==> config.mk <==
export PLATFORM = asap7
export DESIGN_NAME = mem_program_loader
export DESIGN_NICKNAME = d
export VERILOG_FILES = /design/src/rtl/mem_program_loader.sv
export SDC_FILE = /design/constraint.sdc
export NUM_CORES = 1
export LEC_CHECK = 0
export BUFFER_PORTS_ARGS = -buffer_cell BUFx4_ASAP7_75t_R
export CAP_MARGIN = 40
export CORE_AREA = 2.5 2.5 16.4 15.2
export CORNER = TC
export CTS_CLUSTER_DIAMETER = 10
export DETAILED_ROUTE_END_ITERATION = 7
export DIE_AREA = 0 0 18.9 17.7
export GPL_TIMING_DRIVEN = 1
export PLACE_DENSITY = 0.84
export SETUP_SLACK_MARGIN = 20.0
export SLEW_MARGIN = 25
export SYNTH_ARGS = -nofsm -noshare
export SYNTH_HDL_FRONTEND = slang
export SYNTH_SLANG_ARGS = --single-unit
==> constraint.sdc <==
# times in ps, capacitances in fF
create_clock -name clock -period 394 [get_ports clock]
set_input_delay 78.8 -clock clock [delete_from_list [all_inputs] [get_ports clock]]
set_output_delay 78.8 -clock clock [all_outputs]
set_load 1 [all_outputs]
==> src/rtl/mem_program_loader.sv <==
// Byte-stream program loader: packs bytes big-endian into 32-bit words and writes them
// to consecutive word addresses of Memory, holding the CPU in reset until the image is in.
module mem_program_loader #(
  parameter int ADDR_W    = 10,
  parameter int MAX_WORDS = 1024
) (
  input  logic              clock,
  input  logic              reset,
  input  logic              start,
  input  logic [ADDR_W-1:0] base_addr,
  input  logic [ADDR_W:0]   num_words,
  input  logic              in_valid,
  input  logic [7:0]        in_byte,
  output logic              in_ready,
  output logic              mem_wen,
  output logic              mem_ren,
  output logic [31:0]       mem_addr,
  output logic [31:0]       mem_din,
  output logic              busy,
  output logic              done,
  output logic              error,
  output logic              cpu_reset_n,
  output logic [1:0]        state_dbg
);

  // Byte handshake: a byte transfers on a rising edge where in_valid && in_ready are both 1;
  // in_ready depends only on state, never on in_valid.
  typedef enum logic [1:0] {S_IDLE, S_COLLECT, S_WRITE, S_DONE} state_t;

  state_t            state, state_nxt;
  logic [ADDR_W-1:0] base_q;
  logic [ADDR_W:0]   num_q;
  logic [ADDR_W:0]   word_cnt;
  logic [1:0]        byte_cnt;
  logic [23:0]       shift_q;
  logic [ADDR_W+1:0] end_addr;
  logic [ADDR_W-1:0] word_addr;
  logic              range_bad;
  logic              accept;
  logic              last_word;

  assign end_addr  = {2'b0, base_addr} + {1'b0, num_words};
  assign range_bad = end_addr > (ADDR_W+2)'(MAX_WORDS);
  assign word_addr = base_q + word_cnt[ADDR_W-1:0];
  assign accept    = in_valid && in_ready;
  assign last_word = (word_cnt == num_q - (ADDR_W+1)'(1));

  always_ff @(posedge clock or negedge reset) begin
    if (!reset) state <= S_IDLE;
    else        state <= state_nxt;
  end

  always_comb begin
    state_nxt = state;
    case (state)
      S_IDLE, S_DONE: begin
        if (start) begin
          if (num_words == '0) state_nxt = S_DONE;
          else if (range_bad)  state_nxt = S_IDLE;
          else                 state_nxt = S_COLLECT;
        end
      end
      S_COLLECT: if (accept && byte_cnt == 2'd3) state_nxt = S_WRITE;
      S_WRITE:   state_nxt = last_word ? S_DONE : S_COLLECT;
      default:   state_nxt = S_IDLE;
    endcase
  end

  always_comb begin
    in_ready    = (state == S_COLLECT);
    mem_ren     = 1'b0;
    cpu_reset_n = reset & done;
    state_dbg   = state;
  end

  // Registered outputs are loaded from next-state so mem_wen/busy line up with the state.
  always_ff @(posedge clock or negedge reset) begin
    if (!reset) begin
      mem_wen  <= 1'b0;
      mem_addr <= '0;
      mem_din  <= '0;
      busy     <= 1'b0;
      done     <= 1'b0;
      error    <= 1'b0;
      base_q   <= '0;
      num_q    <= '0;
      word_cnt <= '0;
      byte_cnt <= '0;
      shift_q  <= '0;
    end else begin
      mem_wen <= (state_nxt == S_WRITE);
      busy    <= (state_nxt == S_COLLECT) || (state_nxt == S_WRITE);
      case (state)
        S_IDLE, S_DONE: begin
          if (start) begin
            error    <= range_bad && (num_words != '0);
            done     <= (num_words == '0);
            base_q   <= base_addr;
            num_q    <= num_words;
            word_cnt <= '0;
            byte_cnt <= '0;
          end
        end
        S_COLLECT: begin
          if (accept) begin
            shift_q  <= {shift_q[15:0], in_byte};
            byte_cnt <= byte_cnt + 2'd1;
            if (byte_cnt == 2'd3) begin
              mem_din  <= {shift_q, in_byte};
              mem_addr <= {{(32-ADDR_W){1'b0}}, word_addr};
            end
          end
        end
        S_WRITE: begin
          word_cnt <= word_cnt + (ADDR_W+1)'(1);
          if (last_word) done <= 1'b1;
        end
        default: ;
      endcase
    end
  end

endmodule

---- Word level (Yosys, flattened, before mapping) ----
Cells that the tools add are included.
W data, S select, Z words.
storage, ports and cells
  register bits after elaboration ......... 106
  latch bits .............................. 0
  bits in writable memories ............... 0
  memory bits (read-only) ................. 0
  bits of input ports ..................... 33
  output and inout port bits .............. 73
  logic and storage cells ................. 59
  memories ................................ 0
cells by class
  $add $sub $neg .......................... 5
  multiply operators ...................... 0
  divide/modulo/power cells ............... 0
  magnitude comparators ................... 1
  equal/unequal tests ..................... 10
  shift operators ......................... 0
  muxes and demuxes ....................... 14
  bitwise operators ....................... 1
  reductions and logical operators ........ 16
operators by type and width
  operator                 number
  $pmux W11 S2             1
  $add A10 B11 Y12         1
  $gt A12 B11 Y1 const B   1
  $mux W2                  6
  $add A11 B1 Y11 const B  1
  $eq A11 B11 Y1           1
  $logic_not A11 Y1        1
  $mux W11                 1
  $reduce_bool A11 Y1      1
  $sub A11 B1 Y11 const B  1
  $add A10 B10 Y10         1
  $reduce_and A3 Y1        3
  $eq A2 B2 Y1 const B     4
  $pmux W2 S3              1
  $reduce_and A2 Y1        3
  $eq A2 B1 Y1 const B     2
  $ne A2 B2 Y1 const B     2
  $pmux W2 S2              1
  $reduce_bool A2 Y1       2
  $logic_and A1 B1 Y1      3
  $mux W1                  3
  $add A2 B1 Y2 const B    1
  $logic_not A2 Y1         1
  $ne A2 B1 Y1 const B     1
  other kinds (4)          4

---- Longest topological paths before layout ----
Gate-level depths: netlist (run 1).
  word-level depth ........................ 8
  gate-level depth with buffers ........... 15
  gate-level depth less buffers ........... 15

---- Worst setup path after synthesis (run 1) ----
OpenSTA, ideal clock, no wires.
  path type ............................... flip-flop to flip-flop
  start point ............................. register word_cnt[0]
  end point ............................... register mem_addr[8]
  library setup time ...................... 18.8 ps
  arrival time ............................ 425.4 ps
  required time ........................... 375.2 ps
  path slack .............................. -50.3 ps
  stages on the path, launching flop included .. 16
  path buffers ............................ 0
  period minus slack after synthesis ...... 444.3 ps
  cells stage by stage .................... DFFASRHQNx1 -> NOR2x1 -> FAx1 -> INVx1 -> FAx1 -> INVx1 -> FAx1 -> INVx1 -> FAx1 -> INVx1 -> FAx1 -> MAJx2 -> MAJx2 -> XNOR2x2 -> NAND2x1 -> OA21x2
between the ends
  longest elaborated chain between the ends .. 1
RTL lines
  what                    line  source
  from (decl)             33    logic [ADDR_W:0] word_cnt;
  from (signal assigned)  115   word_cnt <= word_cnt + (ADDR_W+1)'(1);
  $add A10 B10 Y10        44    assign word_addr = base_q + word_cnt[ADDR_W-1:0];
  to (signal assigned)    110   mem_addr <= {{(32-ADDR_W){1'b0}}, word_addr};
  to (decl)               17    output logic [31:0] mem_addr,
No other way between the ends.
A chain may end at the register's enable or synchronous reset.

---- Worst setup path after layout (run 1) ----
  start point ............................. register base_q[0]
  end point ............................... register mem_addr[9]
between the ends
  longest elaborated chain between the ends .. 1
RTL lines
  what                    line  source
  from (decl)             31    logic [ADDR_W-1:0] base_q;
  from (signal assigned)  98    base_q <= base_addr;
  $add A10 B10 Y10        44
No other way between the ends.

==> results of run 1 <==
## cell type report
class                           instances  share of cell area (%)
Timing Repair Buffer                  127                   11.59
Sequential cell                       106                   37.48
Multi-Input combinational cell        390                   38.26
Clock buffer                           11                   1.210
Clock inverter                          5                  0.5031
Tie cell                              129                   5.262
Tap cell                               92                   2.502
Inverter                               78                   3.196
## placed cells by master, fill, tap and decap left out, types with 3 or more instances in the layout
cell type	instances
OR2x2	10
BUFx3	43
AND4x1	7
OAI21x1	14
XNOR2x2	21
AO221x1	3
AO21x1	59
TIEHIx1	106
INVx1	77
NAND2x1	42
AND2x2	39
XOR2x2	13
MAJx2	13
OA21x2	50
FAx1	5
OR5x1	3
TIELOx1	23
NOR2x1	30
OR3x1	13
BUFx4	91
AOI21x1	19
DFFASRHQNx1	106
AND3x1	26
OA211x2	7
## cell families after synthesis
group	after synthesis	synth area share, %
adders and majority gates	18	3.070
DFF	106	45.24
other	2	0.09849
AOI/OAI and AO/OA	159	18.55
and+or+nand+nor	177	18.04
xor gates and xnor gates	36	6.533
buffers and inverters	131	8.470
## flip-flops by register name, indices dropped and copies added, names as in the netlist
register and cells:
mem_addr 10, shift_q 24, state_dbg 2, byte_cnt 2
done 1, error 1, mem_wen 1, mem_din 32
word_cnt 11, busy 1, base_q 10, num_q 11
## where the power goes
part	switching (uW)	internal (uW)	total (uW)
clock network	112	69.1	181
logic	320	405	726
registers	95.2	509	604
total	527	983	1510
## worst max-delay path, cell delays in order, from the launching register on
cell         delay [ps]
DFFASRHQNx1          68
NOR2x1               23
FAx1                 21
INVx1                17
FAx1                 19
INVx1                17
FAx1                 19
INVx1                18
FAx1                 23
BUFx3                25
MAJx2                27
MAJx2                30
MAJx2                29
MAJx2                28
XNOR2x2              28
OA21x2               20
## metrics by stage
stage	cell area, um^2	hold WS (ps)
after detailed placement	104.7	60.35
final	107.2	14.67
after global placement	104.7	60.01
after floorplan	94.38	56.03
after global routing	107.2	12.61
after CTS	106.7	16.31
## worst paths after layout
| path | to | slack [ps] | depth (start not counted) |
|---|---|---|---|
| worst max-delay path | mem_addr[9] | -38 | 15 |
| worst min register to register | shift_q[21] | 58 | 1 |
| worst max register to register | mem_addr[9] | -38 | 15 |
| min in group clock | shift_q[0] | 33 | 2 |
| max in group asynchronous | word_cnt[5] | 262 | 2 |
| worst min-delay path | mem_addr[8] | 15 | 1 |
## routing by layer
layer	share of wire [%]	wire length, um	GRT usage [%]	vias up
M5	4.2	75	2.288	0
M4	11	186	2.211	78
M7	0	0	0	-
M3	46	821	11.79	386
M1	-	-	-	2313
M6	0	0	0	0
M2	39	687	14.69	3300
## timing repair
| item | CTS | global route |
|---|---|---|
| pin swaps | 2 | 4 |
| setup buffers | 2 | 6 |
| endpoints found under the setup margin | 5 | 6 |
==> flow_summary_export.csv, run 1 <==
group,metric,value,unit
run_status,outcome,"finished, violations left",
run_status,failed_checks,"negative setup slack",
timing,relSlewSlack,63.02,%
layout,finalNonFillerCells,938,
clocking,cts.sinks,106,
worst_setup_path,reg2reg_from,"base_q[0]",
layout,register_area,40.18,um^2
hold_path,hp-class,"input port to async pin",
layout,fill_cells,932,
placement,pre_cts_ws,-29.56,ps
timing,skew,6.126,ps
yosys,ys_ff_latch,106,
detailed_routing,drt_pass1_iterations,4,
yosys,synthTopCellsByArea,"DFFASRHQNx1 (45%), AO21x1 (5.8%), OA21x2 (5.7%)",
worst_setup_path,arrival,482,ps
floorplanning,dieArea,334.5,um^2
yosys,synthTopCellsByCount,"DFFASRHQNx1 (106), INVx1 (78), AO21x1 (59)",
yosys,ys_async_sr_fraction,100.0,%
yosys,synth_warnings,1,
floorplanning,rows,46,
layout,nets,879,
job,maxCapViolCount,0,
yosys,synth_top_area_share,45.24,%
power,power_density,14090,nW/um^2
detailed_routing,route.detailed.wl_per_inst,1.887,um
layout,synthToLayoutAreaGrowth,20.72,%
yosys,syn-instance-count,629,
global_routing,grt_pass1_vias,5351,
timing,period_needed,431.5,ps
clocking,cts_resized,0,
worst_setup_path,critPathKind,"register to register",
floorplanning,initial_core_util,51.73,%
detailed_routing,wl,1.770,mm
timing,layout_setup_ws,-37.54,ps
clocking,holdBufCountCts,0,
detailed_routing,drtIter0Drc,179,
timing,finalSetupViolCount,4,
detailed_routing,ant_nets,0,
placement,gp_congestion,0.5476,
timing,hold_viol,0,
global_routing,grt_remaining_overflow,0,
detailed_routing,vias,6077,
floorplanning,die_x,18.90,um
timing,fin_crit_sh,109.5,%
yosys,synth_area,88.82,um^2
timing,rsz0062_at_grt,"yes",
floorplanning,core-area,171.7,um^2
yosys,yosysSeqAreaShare,45.24,%
yosys,yosysTopAreaCell,"DFFASRHQNx1",
placement,place_inst,914,
timing,tightestPinTransition,118.3,ps
clocking,cts_buffers,9,
clocking,path_clk_slew,32,ps
worst_setup_path,crit_fanout,2,
clocking,cts_tree,"done",
clocking,htreeDepth,3,
layout,final_util,62.45,%
layout,diodes,0,
detailed_routing,via_per_inst,6.479,
global_routing,grt_start_max_net_pins,42,
power,power.total,1511,uW
clocking,clk_path_buf_depth,2,
timing,fin_setup_tns,-132.5,ps
worst_setup_path,crit_required,445,ps
worst_setup_path,startpoint,"base_q[0]",
yosys,yosysMostFrequentCell,"DFFASRHQNx1",
yosys,syn_avg_cell_area,0.1412,um^2
power,p_leak,0.07791,uW
timing,drv_slew,0,
worst_setup_path,startpoint_type,"register",
power,ir_worst_vdd,4.006,mV
layout,layout-drive-gt1-share,35.82,%
worst_setup_path,end_kind,"register",
yosys,synth_ff_type,"DFFASRHQNx1",
global_routing,grt.total_usage,6.325,%
global_routing,grt_pass1_wl,2.779,mm
yosys,synth.distinct_cells,36,
clocking,root_buffer,"BUFx4",
timing,max_freq,2317,MHz
detailed_routing,drc,0,
floorplanning,die_height,17.70,um
floorplanning,ioPinCount,106,
placement,hpwl,1.409,mm
clocking,clk-insertion-delay-late,69,ps
placement,port_buffers,82,
layout,multi_input_area,41.03,um^2
Power figures use the tool's default switching activity.
==> run 2, diff against run 1 <==
--- a/config.mk
+++ b/config.mk
@@ -15,6 +15,7 @@
 export GPL_TIMING_DRIVEN = 1
 export PLACE_DENSITY = 0.84
 export SETUP_SLACK_MARGIN = 20.0
+export SKIP_CTS_REPAIR_TIMING = 1
 export SLEW_MARGIN = 25
 export SYNTH_ARGS = -nofsm -noshare
 export SYNTH_HDL_FRONTEND = slang
==> run 2 against run 1 <==
  * The flow still finishes with violations (negative setup slack)
  * First-iteration DRC count up 2.8%
  * Via count down 0.25%
  * Final cell count down 0.64%
  * Non-clock buffer count down 6
  * Hold slack better by 0.073 ps
==> flow_summary_export.csv, run 2 (same netlist as run 1, synthesis figures left out) <==
group,metric,value,unit
floorplanning,die_x,18.90,um
layout,fill_cells,934,
worst_setup_path,cp_slowest_cell,"DFFASRHQNx1",
layout,top_register,"mem_din",
detailed_routing,wl,1.759,mm
worst_setup_path,startpoint_type,"register",
global_routing,grt_pass1_vias,5347,
timing,layout_setup_ws,-37.30,ps
timing,fin_crit_sh,109.5,%
placement,place_inst,914,
worst_setup_path,arrival,482,ps
global_routing,grt_remaining_overflow,0,
clocking,clk_path_buf_depth,2,
floorplanning,die_height,17.70,um
layout,nets,873,
floorplanning,dieArea,334.5,um^2
layout,reg_top3,"mem_din (32), shift_q (24)",
worst_setup_path,end_kind,"register",
worst_setup_path,reg2reg_depth,15,
worst_setup_path,crit_top_cell,"FAx1",
detailed_routing,wl_m2,672,um
floorplanning,ioPinCount,106,
worst_setup_path,crit_fanout,2,
timing,tightestPinTransition,119.8,ps
clocking,cts_buffers,9,
detailed_routing,m4_length,196,um
worst_setup_path,crit_family,"adder cells",
clocking,cts.sinks,106,
detailed_routing,wl_m3,815,um
placement,gp_congestion,0.5476,
timing,relSlewSlack,62.57,%
power,power_density,14140,nW/um^2
clocking,root_buffer,"BUFx4",
timing,skew,6.291,ps
global_routing,grt_pass1_wl,2.777,mm
layout,diodes,0,
clocking,path_clk_slew,32,ps
worst_setup_path,r2r_setup_slack,-37,ps
worst_setup_path,timing.rr.end,"mem_addr[8]",
placement,port_buffers,82,
clocking,cts_tree,"done",
clocking,clk-insertion-delay-late,69,ps
floorplanning,rows,46,
power,p_leak,0.07691,uW
hold_path,hp-class,"input port to async pin",
detailed_routing,drc,0,
floorplanning,core-area,171.7,um^2
layout,layout_common_cells,"DFFASRHQNx1 (106), TIEHIx1 (106), BUFx4 (91)",
detailed_routing,vias,6062,
layout,register_area,40.18,um^2
worst_setup_path,path_cells,"NOR2x1 -> FAx1 -> INVx1 -> FAx1 -> INVx1 -> FAx1 -> INVx1 -> FAx1 -> INVx1 -> FAx1 -> MAJx2 -> MAJx2 -> XNOR2x2 -> NAND2x1 -> OA21x2",
layout,multi_input_area,41.03,um^2
timing,hold_viol,0,
timing,max_freq,2319,MHz
detailed_routing,ant_nets,0,
timing,period_needed,431.3,ps
run_status,outcome,"finished, violations left",
worst_setup_path,crit_required,445,ps
layout,synthToLayoutAreaGrowth,20.21,%
worst_setup_path,critPathBufInv,4,
timing,finalSetupViolCount,4,
detailed_routing,route.detailed.wl_per_inst,1.887,um
layout,finalNonFillerCells,932,
timing,drv_slew,0,
timing,rsz0062_at_grt,"yes",
worst_setup_path,critPathMaxStageDelay,66,ps
clocking,htreeDepth,3,
detailed_routing,via_per_inst,6.504,
job,maxCapViolCount,0,
power,ir_worst_vdd,4.005,mV
worst_setup_path,startpoint,"base_q[0]",
layout,final_util,62.19,%
detailed_routing,drt_pass1_iterations,4,
worst_setup_path,critPathKind,"register to register",
global_routing,grt.total_usage,6.319,%
worst_setup_path,reg2reg_from,"base_q[0]",
layout,largest_register_ffs,32,
global_routing,grt_start_max_net_pins,42,
detailed_routing,drtIter0Drc,184,
placement,pre_cts_ws,-29.56,ps
placement,hpwl,1.409,mm
layout,layout-drive-gt1-share,35.48,%
run_status,failed_checks,"negative setup slack",
floorplanning,initial_core_util,51.73,%
==> run 2: layout make-up <==
| type | count | share of cell area [%] |
|---|---|---|
| Multi-Input combinational cell | 390 | 38.43 |
| Sequential cell | 106 | 37.63 |
| Timing Repair Buffer | 121 | 11.20 |
| Tie cell | 129 | 5.285 |
| Inverter | 78 | 3.223 |
| Tap cell | 92 | 2.513 |
| Clock buffer | 11 | 1.215 |
| Clock inverter | 5 | 0.5053 |
==> run 2: how the worst max path moves through the flow <==
stage | slack, ps | endpoint | cells past startpoint
final | -37 | mem_addr[8] | 15
after global routing | -54 | mem_addr[8] | 15
after CTS | -41 | mem_addr[8] | 15
after detailed placement | -30 | mem_addr[8] | 15
after global placement | -27 | mem_addr[8] | 15
after floorplan | -48 | mem_addr[8] | 15
==> run 2: worst register-to-register path: stages, from the launching register on <==
cell and delay (ps):
DFFASRHQNx1 66, NOR2x1 22, FAx1 25, INVx1 17, FAx1 23, INVx1 17, FAx1 23, INVx1 18
FAx1 28, INVx1 19, FAx1 31, MAJx2 32, MAJx2 24, XNOR2x2 35, NAND2x1 10, OA21x2 23
==> run 2: where the power goes <==
part           total (uW)  internal (uW)  leakage, uW  switching, uW
registers             604            509       0.0186           95.3
clock network         181           69.1      0.00231            112
logic                 725            405       0.0560            320
total                1510            983       0.0769            527
==> run 2: routing by layer <==
| metal | global-route usage, % | part of all wire [%] |
|---|---|---|
| M5 | 2.288 | 4.3 |
| M2 | 14.68 | 38 |
| M6 | 0 | 0 |
| M3 | 11.77 | 46 |
| M4 | 2.211 | 11 |
| M7 | 0 | 0 |
==> run 2: stage by stage <==
stage | setup TNS, ps | power (uW) | instance area (um^2) | hold slack (ps)
final | -131.8 | 1510 | 106.8 | 14.74
after global placement | -88.90 | 1333 | 104.7 | 60.01
after floorplan | -101.4 | 1124 | 94.38 | 56.03
after detailed placement | -99.21 | 1344 | 104.7 | 60.35
after global routing | -192.8 | 1572 | 106.8 | 12.61
after CTS | -144.8 | 1518 | 106.5 | 16.31
==> run 3, diff against run 2 <==
--- a/config.mk
+++ b/config.mk
@@ -14,6 +14,7 @@
 export DIE_AREA = 0 0 18.9 17.7
 export GPL_TIMING_DRIVEN = 1
 export PLACE_DENSITY = 0.84
+export RECOVER_POWER = 50
 export SETUP_SLACK_MARGIN = 20.0
 export SKIP_CTS_REPAIR_TIMING = 1
 export SLEW_MARGIN = 25
==> run 3 against run 2 <==
  * Maximum frequency about the same
  * Final cell count is the same
  * Largest cell class unchanged
  * Cell area about the same
  * Core utilization about the same
  * Non-clock buffer count is the same
  * Flip-flop and latch count is the same
  * Largest power group unchanged
  * Critical path type unchanged
  * Sequential power about the same
  * First-iteration DRC count is the same
  * Clock-buffer cell count stayed put
  * The flow still finishes with violations (negative setup slack)
  * Via count is essentially flat
==> flow_summary_export.csv, run 3 (same netlist as run 1, synthesis figures left out) <==
group,metric,value,unit
run_status,outcome,"finished, violations left",
run_status,failed_checks,"negative setup slack",
clocking,cts_tree,"done",
detailed_routing,wl_m3,815,um
clocking,cts.sinks,106,
global_routing,grt_pass1_wl,2.777,mm
detailed_routing,vias,6059,
detailed_routing,drc,0,
power,power.total,1510,uW
detailed_routing,m4_length,194,um
clocking,cts_buffers,9,
timing,hold_viol,0,
timing,rsz0062_at_grt,"yes",
worst_setup_path,crit_required,445,ps
power,p_sw,526.5,uW
worst_setup_path,path_cells,"NOR2x1 -> FAx1 -> INVx1 -> FAx1 -> INVx1 -> FAx1 -> INVx1 -> FAx1 -> INVx1 -> FAx1 -> MAJx2 -> MAJx2 -> XNOR2x2 -> NAND2x1 -> OA21x2",
timing,period_needed,431.3,ps
timing,fin_crit_sh,109.5,%
global_routing,grt_pass1_vias,5347,
placement,gp_congestion,0.5476,
worst_setup_path,startpoint_type,"register",
floorplanning,ioPinCount,106,
floorplanning,dieArea,334.5,um^2
layout,layout-drive-gt1-share,35.48,%
timing,finalSetupViolCount,4,
worst_setup_path,arrival,482,ps
layout,fill_cells,936,
power,ir_worst_vdd,4.005,mV
worst_setup_path,crit_top_cell,"FAx1",
layout,final_util,62.14,%
timing,layout_setup_ws,-37.30,ps
timing,fin_setup_tns,-131.8,ps
timing,max_freq,2319,MHz
job,maxCapViolCount,0,
power,p_int,983.1,uW
layout,diodes,0,
placement,place_inst,914,
power,pwr-share-comb,48.0,%
layout,largest_register_ffs,32,
timing,skew,6.288,ps
floorplanning,die_height,17.70,um
worst_setup_path,crit_fanout,2,
global_routing,grt_start_max_net_pins,42,
worst_setup_path,crit_family,"adder cells",
clocking,clk_path_buf_depth,2,
timing,drv_slew,0,
detailed_routing,wl_m2,673,um
hold_path,hp-class,"input port to async pin",
power,p_clk_share,12.0,%
layout,reg_top3,"mem_din (32), shift_q (24)",
worst_setup_path,critPathMaxStageDelay,66,ps
floorplanning,die_x,18.90,um
power,p_leak,0.07676,uW
timing,tightestPinTransition,172.9,ps
layout,top_register,"mem_din",
clocking,root_buffer,"BUFx4",
clocking,path_clk_slew,32,ps
worst_setup_path,cp_slowest_cell,"DFFASRHQNx1",
clocking,htreeDepth,3,
global_routing,grt.total_usage,6.319,%
detailed_routing,wl,1.758,mm
layout,layout_common_cells,"DFFASRHQNx1 (106), TIEHIx1 (106), BUFx4 (90)",
power,sw_frac_of_total,34.88,%
worst_setup_path,critPathKind,"register to register",
detailed_routing,ant_nets,0,
worst_setup_path,end_kind,"register",
power,pwr-share-seq,40.0,%
global_routing,grt_remaining_overflow,0,
detailed_routing,via_per_inst,6.501,
floorplanning,initial_core_util,51.73,%
power,power_density,14150,nW/um^2
layout,finalNonFillerCells,932,
floorplanning,rows,46,
layout,nets,873,
timing,relSlewSlack,45.95,%
placement,port_buffers,82,
floorplanning,core-area,171.7,um^2
detailed_routing,route.detailed.wl_per_inst,1.886,um
detailed_routing,top_layer_used,"M5",
detailed_routing,drt_pass1_iterations,4,
clocking,clk-insertion-delay-late,69,ps
detailed_routing,drtIter0Drc,184,
placement,hpwl,1.409,mm
worst_setup_path,critPathBufInv,4,
layout,synthToLayoutAreaGrowth,20.12,%
-- run 3: changes by cell type in the layout (fill, tap and decap cells not counted) --
cell,before,now
BUFx3,36,33
BUFx2,0,4
BUFx4,91,90
-- run 3: area by class of cell --
class                      instances  area (um^2)  share of cell area (%)
clock buffer                      11        1.298                   1.216
clock inverter                     5       0.5395                  0.5056
inverter                          78        3.441                   3.225
multi-input combinational        390        41.03                   38.45
sequential                       106        40.18                   37.66
tap                               92        2.683                   2.514
tie                              129        5.642                   5.288
timing repair buffer             121        11.88                   11.14
-- run 3: stage by stage --
step,setup slack [ps],hold slack [ps],instance area [um^2]
final,-37.30,24.44,106.7
after global routing,-53.99,24.85,106.7
after CTS,-40.96,16.31,106.5
after detailed placement,-29.56,60.35,104.7
after global placement,-27.00,60.01,104.7
after floorplan,-47.60,56.03,94.38
-- run 3: power groups by stage --
| stage | clock network (uW) | logic [uW] | registers [uW] |
|---|---|---|---|
| finish | 181 | 724 | 604 |
| global route | 192 | 766 | 613 |
| CTS | 183 | 731 | 605 |
| detailed placement | 0 | 729 | 615 |
| global placement | 0 | 720 | 613 |
| floorplan | 0 | 517 | 607 |
-- run 3: per-layer routing --
metal / track usage [%] / vias to the layer above
M6: 0 / 0
M2: 14.68 / 3290
M5: 2.288 / 0
M4: 2.211 / 78
M1: - / 2302
M3: 11.77 / 389
M7: 0 / -
-- run 3: final timing paths --
kind	end	cells past startpoint	slack, ps	startpoint
max in group asynchronous	word_cnt[5]	2	215	reset
max	mem_addr[8]	15	-37	base_q[0]
min in group clock	shift_q[0]	2	33	in_byte[0]
min reg2reg	shift_q[21]	1	58	shift_q[21]
min	mem_addr[8]	1	24	reset
max reg2reg	mem_addr[8]	15	-37	base_q[0]
